--- src/rtl/slice_sequencer_if.sv ---
// slice_sequencer_if
//   Handshake bundle for the slice sequencer: an upstream word channel
//   (in_valid / in_ready / data_in) and a downstream slice channel
//   (out_valid / out_ready / data_out / slice_index / last).
//   slave  : the sequencer itself.
//   master : the environment that feeds words and consumes slices.
interface slice_sequencer_if #(
    parameter int INPUT_DATA_WIDTH = 32,
    parameter int SLICE_WIDTH      = 8
);
    localparam int N     = INPUT_DATA_WIDTH / SLICE_WIDTH;
    localparam int IDX_W = (N > 1) ? $clog2(N) : 1;

    logic                        in_valid;
    logic                        in_ready;
    logic [INPUT_DATA_WIDTH-1:0] data_in;
    logic                        out_valid;
    logic                        out_ready;
    logic [SLICE_WIDTH-1:0]      data_out;
    logic [IDX_W-1:0]            slice_index;
    logic                        last;

    modport slave (
        input  in_valid, data_in, out_ready,
        output in_ready, out_valid, data_out, slice_index, last
    );

    modport master (
        output in_valid, data_in, out_ready,
        input  in_ready, out_valid, data_out, slice_index, last
    );
endinterface

--- src/rtl/slice_sequencer.sv ---
// slice_sequencer
//   Accepts a word of INPUT_DATA_WIDTH bits and emits it as N slices of
//   SLICE_WIDTH bits, MSB slice first (MSB_FIRST=1) or LSB slice first.
//   A new word may be accepted on the same edge that the final slice of the
//   previous word is taken, so back-to-back words stream without a bubble.
// Ports
//   clk   : clock, rising edge
//   rst   : asynchronous active-high reset
//   flush : synchronous abort of the word in progress (highest priority)
//   busy  : high whenever the FSM is not in IDLE
//   s     : handshake bundle (slave side)
//
//   state | meaning
//   ------+------------------------------------------
//   IDLE  | no word held, out_valid low
//   EMIT  | word held, slice slice_index on data_out
module slice_sequencer #(
    parameter int INPUT_DATA_WIDTH = 32,
    parameter int SLICE_WIDTH      = 8,
    parameter bit MSB_FIRST        = 1'b1
) (
    input  logic                  clk,
    input  logic                  rst,
    input  logic                  flush,
    output logic                  busy,
    slice_sequencer_if.slave      s
);
    localparam int N     = INPUT_DATA_WIDTH / SLICE_WIDTH;
    localparam int IDX_W = (N > 1) ? $clog2(N) : 1;

    if ((INPUT_DATA_WIDTH % SLICE_WIDTH) != 0 || N < 2) begin : g_bad_params
        $error("slice_sequencer: INPUT_DATA_WIDTH must be a multiple (>=2x) of SLICE_WIDTH");
    end

    typedef enum logic {IDLE, EMIT} state_t;

    state_t                      state_q, state_nxt;
    logic [INPUT_DATA_WIDTH-1:0] hold_q, hold_nxt;
    logic [SLICE_WIDTH-1:0]      dout_q, dout_nxt;
    logic [IDX_W-1:0]            idx_q, idx_nxt;
    logic                        valid_q, valid_nxt;

    logic last_w;
    logic in_fire;
    logic out_fire;

    function automatic logic [SLICE_WIDTH-1:0] slice_of(
        input logic [INPUT_DATA_WIDTH-1:0] w,
        input logic [IDX_W-1:0]            k
    );
        if (MSB_FIRST)
            return w[INPUT_DATA_WIDTH-1-int'(k)*SLICE_WIDTH -: SLICE_WIDTH];
        else
            return w[int'(k)*SLICE_WIDTH +: SLICE_WIDTH];
    endfunction

    assign last_w   = valid_q && (idx_q == IDX_W'(N-1));
    assign out_fire = valid_q && s.out_ready;
    // rst gates in_ready so nothing is offered while the block is held in reset.
    assign s.in_ready = !rst && !flush && ((state_q == IDLE) || (out_fire && last_w));
    assign in_fire  = s.in_valid && s.in_ready;

    assign s.out_valid   = valid_q;
    assign s.data_out    = dout_q;
    assign s.slice_index = idx_q;
    assign s.last        = last_w;
    assign busy          = (state_q != IDLE);

    always_ff @(posedge clk or posedge rst) begin
        if (rst) begin
            state_q <= IDLE;
            hold_q  <= '0;
            dout_q  <= '0;
            idx_q   <= '0;
            valid_q <= 1'b0;
        end else begin
            state_q <= state_nxt;
            hold_q  <= hold_nxt;
            dout_q  <= dout_nxt;
            idx_q   <= idx_nxt;
            valid_q <= valid_nxt;
        end
    end

    always_comb begin
        state_nxt = state_q;
        hold_nxt  = hold_q;
        dout_nxt  = dout_q;
        idx_nxt   = idx_q;
        valid_nxt = valid_q;
        if (flush) begin
            state_nxt = IDLE;
            valid_nxt = 1'b0;
            idx_nxt   = '0;
        end else if (in_fire) begin
            // Covers both a fresh start from IDLE and the seamless hand-over
            // when the last slice of the previous word leaves on this edge.
            state_nxt = EMIT;
            hold_nxt  = s.data_in;
            dout_nxt  = slice_of(s.data_in, '0);
            idx_nxt   = '0;
            valid_nxt = 1'b1;
        end else if (out_fire) begin
            if (last_w) begin
                state_nxt = IDLE;
                valid_nxt = 1'b0;
                idx_nxt   = '0;
            end else begin
                idx_nxt  = idx_q + IDX_W'(1);
                dout_nxt = slice_of(hold_q, idx_q + IDX_W'(1));
            end
        end
    end
endmodule

--- src/flat_wrapper.sv ---
// flat-port wrapper written by rule: the top's interface ports become plain ports
module slice_sequencer_flat 
#(
    parameter int INPUT_DATA_WIDTH = 32,
    parameter int SLICE_WIDTH      = 8,
    parameter bit MSB_FIRST        = 1'b1
)
  (clk, rst, flush, busy, s_in_valid, s_data_in, s_out_ready, s_in_ready, s_out_valid, s_data_out, s_slice_index, s_last);
  slice_sequencer_if #(.INPUT_DATA_WIDTH(INPUT_DATA_WIDTH), .SLICE_WIDTH(SLICE_WIDTH)) s_i ();
  input  logic clk;
  input  logic rst;
  input  logic flush;
  output logic busy;
  input wire logic [$bits(s_i.in_valid)-1:0] s_in_valid;
  input wire logic [$bits(s_i.data_in)-1:0] s_data_in;
  input wire logic [$bits(s_i.out_ready)-1:0] s_out_ready;
  output wire logic [$bits(s_i.in_ready)-1:0] s_in_ready;
  output wire logic [$bits(s_i.out_valid)-1:0] s_out_valid;
  output wire logic [$bits(s_i.data_out)-1:0] s_data_out;
  output wire logic [$bits(s_i.slice_index)-1:0] s_slice_index;
  output wire logic [$bits(s_i.last)-1:0] s_last;
  assign s_i.in_valid = s_in_valid;
  assign s_i.data_in = s_data_in;
  assign s_i.out_ready = s_out_ready;
  assign s_in_ready = s_i.in_ready;
  assign s_out_valid = s_i.out_valid;
  assign s_data_out = s_i.data_out;
  assign s_slice_index = s_i.slice_index;
  assign s_last = s_i.last;
  slice_sequencer #(.INPUT_DATA_WIDTH(INPUT_DATA_WIDTH), .SLICE_WIDTH(SLICE_WIDTH), .MSB_FIRST(MSB_FIRST)) u_core (.clk(clk), .rst(rst), .flush(flush), .busy(busy), .s(s_i));
endmodule
--- config.mk ---
export PLATFORM = ihp-sg13g2
export DESIGN_NAME = slice_sequencer_flat
export DESIGN_NICKNAME = d
export VERILOG_FILES = /design/src/rtl/slice_sequencer_if.sv /design/src/rtl/slice_sequencer.sv /design/src/flat_wrapper.sv
export SDC_FILE = /design/constraint.sdc
export NUM_CORES = 1
export LEC_CHECK = 0
export BUFFER_PORTS_ARGS = -buffer_cell sg13g2_buf_2
export CORE_MARGIN = 20
export CORE_UTILIZATION = 40
export CTS_CLUSTER_DIAMETER = 30
export DETAILED_ROUTE_END_ITERATION = 12
export PLACE_DENSITY_LB_ADDON = 0.2
export SLEW_MARGIN = 20
export SYNTH_ARGS = -nofsm -noshare
export SYNTH_HDL_FRONTEND = slang
export SYNTH_SLANG_ARGS = --single-unit
export TNS_END_PERCENT = 100
--- constraint.sdc ---
create_clock -name clk -period 1.1 [get_ports clk]
set_input_delay 0.22 -clock clk [delete_from_list [all_inputs] [get_ports clk]]
set_output_delay 0.22 -clock clk [all_outputs]
set_load 0.05 [all_outputs]
### Word level (Yosys, flattened, before mapping)

Index checks and enable logic that the tools add are counted.

* register bits: 43
* bits of input ports: 37
* output and inout port bits: 14
* word-level logic and storage cells: 37

* add/sub/neg operators: 2
* eq/ne operators: 2
* shifts and indexed selects: 1
* muxes and demuxes: 11
* bitwise gates (word level): 2
* reductions and logical operators: 15

Operators by type and width (number)
* 39-bit by 32-bit indexed part select with 8-bit output: 1
* 8-bit 2-to-1 mux: 3
* 2-bit 2-to-1 mux: 4
* 1-bit logical AND: 6
* 3-bit nonzero test: 2
* 5-bit by 5-bit subtractor with 6-bit output (first input constant): 1
* 1-bit 2-to-1 mux: 4
* 2-bit AND reduction: 2
* 3-bit AND reduction: 1
* 2-bit by 1-bit adder with 2-bit output (second input constant): 1
* 2-bit equality test (second input constant): 1
* 1-bit logical NOT: 2
* 2-bit inequality test (second input constant): 1
* 1-bit NOT: 2
* 2-bit nonzero test: 1
* 1-bit logical OR: 1

### Logic depth before layout (Yosys ltp)

Gate-level depths: netlist of run 1.

* depth in word-level cells: 8
* mapped depth: 6
* mapped depth without buffers: 4

### Worst setup path after synthesis of run 1

No wires, ideal clock.

* path type: flip-flop to flip-flop
* from: reg u_core.idx_q[0] (netlist: u_core.s.slice_index[0])
* to: reg u_core.hold_q[24]
* setup time: 0.122 ns
* arrival: 1.126 ns
* required time: 0.978 ns
* setup slack: -0.147 ns
* stages on the path, launching flop included: 6
* path buffers: 1
* clock period less this slack: 1.247 ns
* cell sequence: dfrbpq_1 > and2_2 > a21oi_2 > nor2_2 > buf_8 > mux2_1

* longest elaborated chain between the ends: 7

RTL lines
* from (decl): line slice_sequencer.sv:40 `logic [IDX_W-1:0] idx_q, idx_nxt;`
* from (signal assigned): line slice_sequencer.sv:80 `idx_q <= idx_nxt;`
* 2-bit equality test: line slice_sequencer.sv:57 `assign last_w = valid_q && (idx_q == IDX_W'(N-1));`
* 1-bit logical AND: line slice_sequencer.sv:57
* 1-bit logical AND: line slice_sequencer.sv:60 `assign s.in_ready = !rst && !flush && ((state_q == IDLE) || (out_fire && last_w));`
* 1-bit logical OR: line slice_sequencer.sv:60
* 1-bit logical AND: line slice_sequencer.sv:60
* 1-bit logical AND: line slice_sequencer.sv:61 `assign in_fire = s.in_valid && s.in_ready;`
* 2-bit AND reduction (no source line)
* to (signal assigned): line slice_sequencer.sv:78 `hold_q <= hold_nxt;`
* to (decl): line slice_sequencer.sv:38 `logic [INPUT_DATA_WIDTH-1:0] hold_q, hold_nxt;`

Every way passes these cells.
A chain may end at the register's enable or synchronous reset.

### Final worst setup path of run 1

* from: reg u_core.idx_q[0] (netlist: u_core.s.slice_index[0])
* to: out s_in_ready

* longest elaborated chain between the ends: 5

RTL lines
* 2-bit equality test: line slice_sequencer.sv:57
* 1-bit logical AND: line slice_sequencer.sv:57
* 1-bit logical AND: line slice_sequencer.sv:60
* 1-bit logical OR: line slice_sequencer.sv:60
* 1-bit logical AND: line slice_sequencer.sv:60
* to (decl): line flat_wrapper.sv:17 `output wire logic [$bits(s_i.in_ready)-1:0] s_in_ready;`

Every way passes these cells.

==> summary.md, run 1 <==
| Metric | Value |
|---|---|
| DPL Wire Length | `6100 µm` |
| Clock power frac | `0.168` |
| Hold-fix buffers at CTS | `0` |
| Largest net degree at the start of global routing | `9` |
| Max Slew Vio Count | `0` |
| Seq pwr share | `0.658` |
| Max-Cap Viols | `0` |
| Number of port buffers | `50` |
| First-pass GRT wire length | `between 10,000 and 15,000 µm` |
| CP arrival | `860 ps` |
| Synth Instances | `166` |
| Final Cycle Share | `0.985` |
| TAP cells | `0` |
| Syn nets | `~200` |
| Max-fanout violation count | `0` |
| H-tree levels | `3` |
| CP max stage cell | `dfrbpq_2` |
| Relative slew slack | `0.821` |
| Yosys reg bits | `43` |
| Leakage power total | `approximately 320 nW` |
| Full die area | `0.0190 mm²` |
| CP Launch Type | `register` |
| Metal4 wire len | `139 µm` |
| Final Skew | `3.87 ps` |
| Row cnt | `25` |
| Total GRT Usage | `0.0587` |
| Crit path cell chain | `and2_2, a21oi_2, buf_2, nor2_2, buf_8` |
| Worst r2r dst | `u_core.hold_q[9]$_DFFE_PP0P_` |
| Fraction of layout instances using a drive strength above 1 | `0.321` |
| Nets@finish | `286` |
| Initial drt markers | `84` |
| Synth warn | `1` |
| Fmax | `923 MHz` |
| Final Setup Violations | `0` |
| NetSw | `0.846 mW` |
| Post-DR vias/cell | `6.23` |
| Metal2 Wirelength | `4100 µm` |
| RSZ-0062 raised after global routing | `yes` |
| Outcome | `finished, final reports clean` |
| Sw frac | `0.210` |
| Detailed Route WL | `between 7000 and 8000 µm` |
| Via count | `1,571` |
| Clk sinks | `43` |
| RR Startpoint | `u_core.s.slice_index[0]$_DFFE_PP0P_` |
| Crit. End Element | `output pin` |
| First-pass iteration count of the detailed router | `4` |
| Tightest Hold Check Type | `primary input to register` |
| Final GP Congestion | `0.526` |
| Post-route DRC | `0` |
| Final min period | `1080 ps` |
| Tot Pwr | `~4.0 mW` |
| Slew @ Worst Pin | `449 ps` |
| Register area share after synthesis | `0.549` |
| Worst slack, placed | `-37.2 ps` |
| Skew-Pair Late Insertion Delay | `240 ps` |
| Critical path destination | `s_in_ready` |
| Vias in the first global route | `1,761` |
| Pwr dens | `870 mW/mm²` |
| Die height | `between 100 and 150 µm` |
| CTS tree | `built` |
| Clock slew at reported path FFs | `approximately 40 ps` |
| Num CTS Buffers | `9` |
| Area Overhead vs Synth | `20.5%` |
| Post-synthesis cell type count | `22` |
| Avg Inst Size Synth | `23.1 µm²` |
| Worst R2R Setup Slack | `~30 ps` |
| Remaining Overflow, GRT | `0` |
| Setup CP Type | `register to output pin` |
| Post-route ant nets | `0` |
| Comb pwr share | `0.174` |
| Largest fanout on the critical path | `3` |
| Critical path startpoint | `u_core.s.slice_index[0]$_DFFE_PP0P_` |
| Worst-case clock buffer depth | `2` |
| Max rail drop VDD | `3.76 mV` |
| Most common cell after layout, fill and taps aside | `buf_2` |
| Initial antenna violation count | `0` |
| Root buffer cell | `buf_4` |
| Commonest cells after routing, fill and taps aside | `54 x buf_2, 40 x dfrbpq_1, 32 x mux2_1, 25 x buf_1, 18 x a21oi_1` |
| Core area | `0.00921 mm²` |
| DR WL Metal3 | `3580 µm` |
| IO Count | `51` |
| Final Hold Fails | `0` |
| Post-route setup slack | `16.2 ps` |
| CP required | `approximately 900 ps` |
| Diodes inserted | `0` |
| Initial Util | `0.416` |
| Critical path's largest stage delay | `200 ps` |
| Die X | `approximately 140 µm` |
| Worst r2r path cells | `6` |
| Routed len/inst | `slightly above 30 µm` |
| Int Pwr | `approximately 3.2 mW` |
| Cell Area, Synth | `0.00383 mm²` |
## sequential cells by signal, summed over array words and instances (netlist names)
name and cells:
u_core.s.slice_index 2, u_core.hold_q 32, u_core.busy 1, u_core.s.data_out 8
## worst min path at each step
stage	from	end	slack [ps]	cells past startpoint
final	flush	u_core.s.slice_index[1]$_DFFE_PP0P_	160	2
after global routing	flush	u_core.s.slice_index[1]$_DFFE_PP0P_	140	2
after CTS	flush	u_core.s.slice_index[1]$_DFFE_PP0P_	150	2
after detailed placement	u_core.s.data_out[7]$_DFFE_PP0P_	u_core.s.data_out[7]$_DFFE_PP0P_	280	2
after global placement	u_core.s.data_out[7]$_DFFE_PP0P_	u_core.s.data_out[7]$_DFFE_PP0P_	280	2
after floorplan	flush	u_core.busy$_DFFE_PP0P_	280	1
## worst max-delay path: cells and delay by family, from the launching register on
family,cells,cell delay [ps]
and+or+nand+nor,2,170
AOI/OAI and AO/OA,1,60
buffers and inverters,2,200
DFF,1,200
## cell families (layout without fill, tap and decap cells)
kind of cell	count (synthesis)	count (layout)	synth area share
AO/OA/AOI/OAI	40	40	0.109
XOR/XNOR	2	2	0.00757
buffers and inverters	16	102	0.0454
flip-flops	43	43	0.549
multiplexers	40	40	0.231
AND/OR/NAND/NOR	25	25	0.0573
## cell type report
class / count / area (µm²)
multi-input combinational: 107 / 1560
fill: 511 / 4590
clock buffer: 9 / 131
timing repair buffer: 84 / 762
clock inverter: 5 / 27.2
inverter: 4 / 25.4
sequential: 43 / 2110
## stage by stage
stage / util / setup TNS, ps / instances / area [µm²] / hold slack (ps)
after floorplan: - / -1040 / 166 / 3840 / 276
after global placement: 0.473 / 0 / 232 / 4360 / 277
after detailed placement: 0.473 / -495 / 232 / 4360 / 276
after CTS: 0.495 / -8.88 / 249 / 4560 / 145
after global routing: 0.502 / -990 / 252 / 4620 / 138
final: 0.502 / 0 / 252 / 4620 / 158
## layer usage
layer | up-vias | part of all wire | global-route usage
Metal1 | 822 | - | -
Metal2 | 714 | 0.52 | 0.143
Metal3 | 35 | 0.46 | 0.0969
Metal4 | 0 | 0.018 | 0.000732
Metal5 | - | 0 | 0
## power by group through the flow
| stage | registers, mW | clock network, mW | logic, mW |
|---|---|---|---|
| after floorplan | 2.77 | 0 | 0.356 |
| after global placement | 2.66 | 0 | 0.668 |
| after detailed placement | 2.68 | 0 | 0.688 |
| after CTS | 2.65 | 0.688 | 0.698 |
| after global routing | 2.67 | 0.746 | 0.751 |
| final | 2.65 | 0.677 | 0.699 |
## synthesized netlist by cell type (all sizes together)
master,instances,area (µm²)
dfrbpq,43,2110
mux2,32,581
a21oi,19,178
buf,12,152
o21ai,10,90.7
and2,9,83.5
a221oi,8,116
mux4,8,305
nor2,8,65.3
inv,4,21.8
nor2b,4,39.9
nand2,3,21.8
a22oi,2,21.7
a21o,1,12.7
nand2b,1,9.07
xnor2,1,14.5
xor2,1,14.5
## what timing repair did
item                                    in CTS  in global routing
gates resized for setup                      4                  9
pin swaps                                    1                  1
setup buffers                                3                  3
endpoints found under the setup margin       2                 12
cloned                                       0                  0
Note: power is estimated with default switching activity, not from simulation.
==> run 2, diff against run 1 <==
--- a/config.mk
+++ b/config.mk
@@ -6,13 +6,15 @@
 export NUM_CORES = 1
 export LEC_CHECK = 0
 export BUFFER_PORTS_ARGS = -buffer_cell sg13g2_buf_2
+export CAP_MARGIN = 20
 export CORE_MARGIN = 20
 export CORE_UTILIZATION = 40
 export CTS_CLUSTER_DIAMETER = 30
 export DETAILED_ROUTE_END_ITERATION = 12
+export GPL_TIMING_DRIVEN = 0
 export PLACE_DENSITY_LB_ADDON = 0.2
 export SLEW_MARGIN = 20
 export SYNTH_ARGS = -nofsm -noshare
 export SYNTH_HDL_FRONTEND = slang
 export SYNTH_SLANG_ARGS = --single-unit
-export TNS_END_PERCENT = 100
+export TNS_END_PERCENT = 20
==> run 2 against run 1 <==
  * Sequential share of layout area fell by 1.3 points
  * First-iteration DRC count shrank 29%
  * Flip-flop and latch count stayed put
  * Highest routed layer unchanged
==> summary.md, run 2 (synthesis gave the netlist of run 1 again) <==
| Metric | Value |
|---|---|
| Seq pwr share | `0.654 (-0.004)` |
| Post-route DRC | `0 (unchanged)` |
| IO Count | `51 (unchanged)` |
| CP required | `880 ps (about the same)` |
| Total GRT Usage | `0.0618 (+0.00310)` |
| Commonest cells after routing, fill and taps aside | `51 x buf_2, 40 x dfrbpq_1, 32 x mux2_1, 25 x buf_1, 18 x a21oi_1` |
| Die X | `138 µm (unchanged)` |
| Post-route setup slack | `31.3 ps (+15.1 ps)` |
| Sw frac | `0.209 (-0.00146)` |
| Initial Util | `0.416 (unchanged)` |
| Int Pwr | `3.19 mW (+0.56%)` |
| Worst-case clock buffer depth | `2 (unchanged)` |
| Initial drt markers | `60 (-29%)` |
| Die height | `138 µm (unchanged)` |
| Worst slack, placed | `-656 ps (-619 ps)` |
| NetSw | `0.844 mW (-0.33%)` |
| Initial antenna violation count | `0 (unchanged)` |
| Max-fanout violation count | `0 (unchanged)` |
| H-tree levels | `3 (unchanged)` |
| Clock power frac | `0.168 (about the same)` |
| Num CTS Buffers | `9 (unchanged)` |
| Clock slew at reported path FFs | `50 ps (about the same)` |
| Final Hold Fails | `0 (unchanged)` |
| Setup CP Type | `register to output pin` |
| Number of port buffers | `50 (unchanged)` |
| Most flop-heavy register | `u_core.hold_q` |
| Row cnt | `25 (unchanged)` |
| Largest net degree at the start of global routing | `9 (unchanged)` |
| Hold-fix buffers at CTS | `0 (unchanged)` |
| RSZ-0062 raised after global routing | `yes` |
| Detailed Route WL | `8200 µm (+5.0%)` |
| Hold path start | `flush` |
| Critical path's largest stage delay | `210 ps (about the same)` |
| CP arrival | `850 ps (about the same)` |
| Post-DR vias/cell | `6.13 (-1.7%)` |
| Outcome | `finished, final reports clean` |
| Via count | `1,562 (-0.57%)` |
| Full die area | `0.0190 mm² (unchanged)` |
| Fraction of layout instances using a drive strength above 1 | `0.322 (about the same)` |
| Max Slew Vio Count | `0 (unchanged)` |
| Root buffer cell | `buf_4` |
| Clk sinks | `43 (unchanged)` |
| Most common cell after layout, fill and taps aside | `buf_2` |
| Vias in the first global route | `1,750 (-0.62%)` |
| Fmax | `936 MHz (+1.4%)` |
| Routed len/inst | `32.2 µm (+3.8%)` |
| Max rail drop VDD | `11.9 mV (+220%)` |
| Diodes inserted | `0 (unchanged)` |
| Final GP Congestion | `0.529 (+0.72%)` |
| Crit path cell chain | `and2_2, a21oi_2, nor2_2, buf_8` |
| Post-route ant nets | `0 (unchanged)` |
| Leakage power total | `311 nW (-1.7%)` |
| Skew-Pair Late Insertion Delay | `230 ps (about the same)` |
| RR Startpoint | `u_core.s.slice_index[1]$_DFFE_PP0P_` |
| Final Skew | `5.19 ps (+1.32 ps)` |
| Critical path startpoint | `u_core.s.slice_index[1]$_DFFE_PP0P_` |
| Slew @ Worst Pin | `351 ps (-98.5 ps)` |
| Metal4 wire len | `171 µm (+23%)` |
| Tightest Hold Check Type | `primary input to register` |
| Relative slew slack | `0.860 (+0.0393)` |
| Pwr dens | `849 mW/mm² (-2.5%)` |
| Nets@finish | `289 (+1.0%)` |
| CP max stage cell | `dfrbpq_2` |
| DR WL Metal3 | `3860 µm (+8.0%)` |
| Metal2 Wirelength | `4170 µm (+1.8%)` |
| Area Overhead vs Synth | `24.1%` |
| Remaining Overflow, GRT | `0 (unchanged)` |
| Comb pwr share | `0.178 (+0.004)` |
| First-pass iteration count of the detailed router | `4 (unchanged)` |
| Core area | `0.00921 mm² (unchanged)` |
| Max reg flops | `32 (unchanged)` |
| Hold_ws | `172 ps (+14.3 ps)` |
| DPL Wire Length | `6150 µm (+0.69%)` |
| Final min period | `1070 ps (-15.1 ps)` |
| Final Cycle Share | `0.972 (-0.0137)` |
| Largest fanout on the critical path | `4 (+1)` |
| Final Setup Violations | `0 (unchanged)` |
| Crit. End Element | `output pin` |
| First-pass GRT wire length | `12,600 µm (+5.4%)` |
| CP Launch Type | `register` |
| TAP cells | `0 (unchanged)` |
| CTS tree | `built` |
| Max-Cap Viols | `0 (unchanged)` |
[run 2: through the flow]
stage / TNS (ps) / total power [mW] / instances / utilization / instance area (µm²)
after floorplan: -1040 / 3.13 / 166 / - / 3840
after CTS: -20.8 / 4.06 / 255 / 0.515 / 4740
after global routing: -66.0 / 4.19 / 255 / 0.517 / 4760
after global placement: -7120 / 3.34 / 216 / 0.466 / 4290
final: 0 / 4.04 / 255 / 0.517 / 4760
after detailed placement: -19020 / 3.37 / 233 / 0.480 / 4420
[run 2: what timing repair did]
action,CTS,global route
setup endpoints to repair,42,35
pin swaps,4,2
setup buffers,8,3
gates resized for setup,19,5
[run 2: metal layers]
layer | vias to the layer above | share of wire | GRT usage
Metal1 | 827 | - | -
Metal2 | 716 | 0.51 | 0.149
Metal3 | 19 | 0.47 | 0.103
Metal4 | 0 | 0.021 | 0
Metal5 | - | 0 | 0
[run 2: final cells by class]
cell class,count,area (µm²)
inverter,4,23.6
multi-input combinational,107,1560
clock inverter,5,27.2
timing repair buffer,77,766
buffer,10,138
fill,511,4450
clock buffer,9,131
sequential,43,2110
[run 2: power groups by stage]
stage / clock network [mW] / logic (mW) / registers [mW]
floorplan: 0 / 0.356 / 2.77
global placement: 0 / 0.675 / 2.67
detailed placement: 0 / 0.700 / 2.67
CTS: 0.694 / 0.728 / 2.64
global route: 0.753 / 0.771 / 2.67
finish: 0.679 / 0.718 / 2.64
[run 2: path summary, 6_finish.rpt]
path	depth (start not counted)	end	slack [ps]
setup reg to reg	7	u_core.hold_q[31]$_DFFE_PP0P_	50
hold reg to reg	2	u_core.s.data_out[5]$_DFFE_PP0P_	280
min in group asynchronous	3	u_core.hold_q[7]$_DFFE_PP0P_	360
max in group asynchronous	4	u_core.hold_q[4]$_DFFE_PP0P_	420
setup / recovery	4	s_in_ready	30
hold / removal	2	u_core.s.slice_index[0]$_DFFE_PP0P_	170
[run 2: critical path, delay by kind of cell, from the launching register on]
family                 cells  cell delay, ps
buffers and inverters      1             100
and+or+nand+nor            2             210
DFF                        1             210
AOI/OAI and AO/OA          1             100
==> run 3, diff against run 2 <==
--- a/config.mk
+++ b/config.mk
@@ -5,8 +5,7 @@
 export SDC_FILE = /design/constraint.sdc
 export NUM_CORES = 1
 export LEC_CHECK = 0
-export BUFFER_PORTS_ARGS = -buffer_cell sg13g2_buf_2
-export CAP_MARGIN = 20
+export BUFFER_PORTS_ARGS = -buffer_cell sg13g2_buf_1
 export CORE_MARGIN = 20
 export CORE_UTILIZATION = 40
 export CTS_CLUSTER_DIAMETER = 30
==> run 3 against run 2 <==
  * Cell count rose by 2.4%
  * Critical path type unchanged
  * Highest routed layer unchanged
  * First-iteration DRC count fell by 17%
  * Global-route usage fell by 0.14 points
  * Clock power barely moved
==> summary.md, run 3 (synthesis gave the netlist of run 1 again) <==
| Metric | Value |
|---|---|
| Final Hold Fails | `0 (unchanged)` |
| Final Core Density | `0.516 (about the same)` |
| Largest fanout on the critical path | `3 (-1)` |
| Total GRT Usage | `0.0604 (-0.00137)` |
| Most common cell after layout, fill and taps aside | `buf_1` |
| Outcome | `finished, final reports clean` |
| Metal4 usage | `0 (unchanged)` |
| Worst r2r dst | `u_core.hold_q[17]$_DFFE_PP0P_` |
| Hold path start | `s_data_in[9]` |
| Max rail drop VDD | `6.12 mV (-49%)` |
| Nets@finish | `295 (+2.1%)` |
| Root buffer cell | `buf_4` |
| Die X | `138 µm (unchanged)` |
| Leakage power total | `307 nW (-1.3%)` |
| Critical path startpoint | `u_core.s.slice_index[0]$_DFFE_PP0P_` |
| Post-route DRC | `0 (unchanged)` |
| Number of port buffers | `50 (unchanged)` |
| Remaining Overflow, GRT | `0 (unchanged)` |
| Clk sinks | `43 (unchanged)` |
| Setup CP Type | `register to output pin` |
| CP required | `880 ps (about the same)` |
| Post-DR vias/cell | `6.12 (about the same)` |
| H-tree levels | `3 (unchanged)` |
| First-pass iteration count of the detailed router | `4 (unchanged)` |
| Worst r2r path cells | `7 (unchanged)` |
| CTS tree | `built` |
| Reg area | `0.00211 mm² (unchanged)` |
| Initial drt markers | `50 (-17%)` |
| Final GP Congestion | `0.526 (-0.70%)` |
| Hold_ws | `172 ps (-0.670 ps)` |
| IO Count | `51 (unchanged)` |
| Clock slew at reported path FFs | `50 ps (about the same)` |
| Relative slew slack | `0.851 (-0.00917)` |
| Worst-case clock buffer depth | `2 (unchanged)` |
| Hold EP | `u_core.hold_q[9]$_DFFE_PP0P_` |
| Area of the multi-input gates | `0.00156 mm² (-0.23%)` |
| Row cnt | `25 (unchanged)` |
| Die height | `138 µm (unchanged)` |
| Detailed Route WL | `8310 µm (+1.3%)` |
| Largest net degree at the start of global routing | `9 (unchanged)` |
| Hold-fix buffers at CTS | `0 (unchanged)` |
| Fraction of layout instances using a drive strength above 1 | `0.134 (-0.187)` |
| Commonest cells after routing, fill and taps aside | `77 x buf_1, 40 x dfrbpq_1, 32 x mux2_1, 18 x a21oi_1` |
| First-pass GRT wire length | `12,300 µm (-1.9%)` |
| Post-Place Cells | `233 (unchanged)` |
| Initial antenna violation count | `0 (unchanged)` |
| Skew-Pair Late Insertion Delay | `230 ps (about the same)` |
| Tightest Hold Check Type | `primary input to register` |
| Max-Cap Viols | `0 (unchanged)` |
| Crit. End Element | `output pin` |
| TAP cells | `0 (unchanged)` |
| Layout filler cell count | `525 (+2.7%)` |
| Post-route ant nets | `0 (unchanged)` |
| Initial Util | `0.416 (unchanged)` |
| CP Launch Type | `register` |
| Gr busiest metal | `Metal2` |
| Full die area | `0.0190 mm² (unchanged)` |
| Slew @ Worst Pin | `374 ps (+23.0 ps)` |
| RR Startpoint | `u_core.s.slice_index[1]$_DFFE_PP0P_` |
| Max reg flops | `32 (unchanged)` |
| Core area | `0.00921 mm² (unchanged)` |
| Diodes inserted | `0 (unchanged)` |
| DPL Wire Length | `6170 µm (+0.39%)` |
| Num CTS Buffers | `9 (unchanged)` |
| Finished Layout Cells | `261 (+2.4%)` |
| Max Slew Vio Count | `0 (unchanged)` |
| Final Setup Violations | `0 (unchanged)` |
| Final min period | `1090 ps (+21.7 ps)` |
| Area Overhead vs Synth | `24.0% (about the same)` |
| Final Cycle Share | `0.991 (+0.0197)` |
| Metal3 GRT Util | `0.0993 (-0.00420)` |
| Fmax | `917 MHz (-2.0%)` |
| RSZ-0062 raised after global routing | `yes` |
| Most flop-heavy register | `u_core.hold_q` |
| CP arrival | `870 ps (+20 ps)` |
| Vias in the first global route | `1,751 (+0.057%)` |
| Metal2 usage in global routing | `0.148 (-0.000732)` |
| Routed len/inst | `31.8 µm (-1.0%)` |
| Worst R2R Setup Slack | `30 ps (-20 ps)` |
| Max-fanout violation count | `0 (unchanged)` |
| Pwr dens | `846 mW/mm² (-0.32%)` |
| Via count | `1,598 (+2.3%)` |
| Worst hold stages | `2 (unchanged)` |
| Final Skew | `1.78 ps (-3.41 ps)` |
## run 3: changes by cell type in the layout (fill, tap and decap cells not counted), sizes merged
| cell | delta |
|---|---|
| buf | +6 |
## run 3: where the power goes
| group | internal [mW] | switching, mW |
|---|---|---|
| registers | 2.53 | 0.112 |
| logic | 0.328 | 0.377 |
| clock network | 0.314 | 0.363 |
| total | 3.17 | 0.852 |
## run 3: final cells by class
type	instances	area share
clock inverters	5	0.00572
plain buffers	11	0.0309
flip-flops and latches	43	0.444
multi-input cells	107	0.327
clock buffers	9	0.0275
inverters	4	0.00496
repair buffers	82	0.159
## run 3: how the worst max path moves through the flow
stage	endpoint
after floorplan	u_core.hold_q[24]$_DFFE_PP0P_
after global placement	u_core.hold_q[10]$_DFFE_PP0P_
after detailed placement	u_core.hold_q[2]$_DFFE_PP0P_
after CTS	s_in_ready
after global routing	s_in_ready
final	s_last
## run 3: worst max-delay path, cell delays in order, from the launching register on
cell      delay [ps]
dfrbpq_2         200
buf_1            110
nand2_1           80
nor2_1           100
buf_4            150
## run 3: metrics by stage
step / power (mW) / instance area, µm² / setup slack, ps / setup TNS, ps
finish: 4.02 / 4760 / 9.57 / 0
global placement: 3.31 / 4200 / -282 / -9770
CTS: 4.03 / 4670 / -21.0 / -21.0
global route: 4.16 / 4760 / -37.2 / -126
detailed placement: 3.34 / 4330 / -693 / -20790
floorplan: 3.13 / 3840 / -33.7 / -1040
## run 3: routing by layer
| layer | vias up | wire, µm |
|---|---|---|
| Metal1 | 841 | - |
| Metal2 | 741 | 4450 |
| Metal3 | 16 | 3790 |
| Metal4 | 0 | 68 |
| Metal5 | - | 0 |
## run 3: what timing repair did
item                       CTS  global route
resized for setup           22             6
pin swaps                    3             1
setup endpoints to repair   43            35
setup buffers                8             8
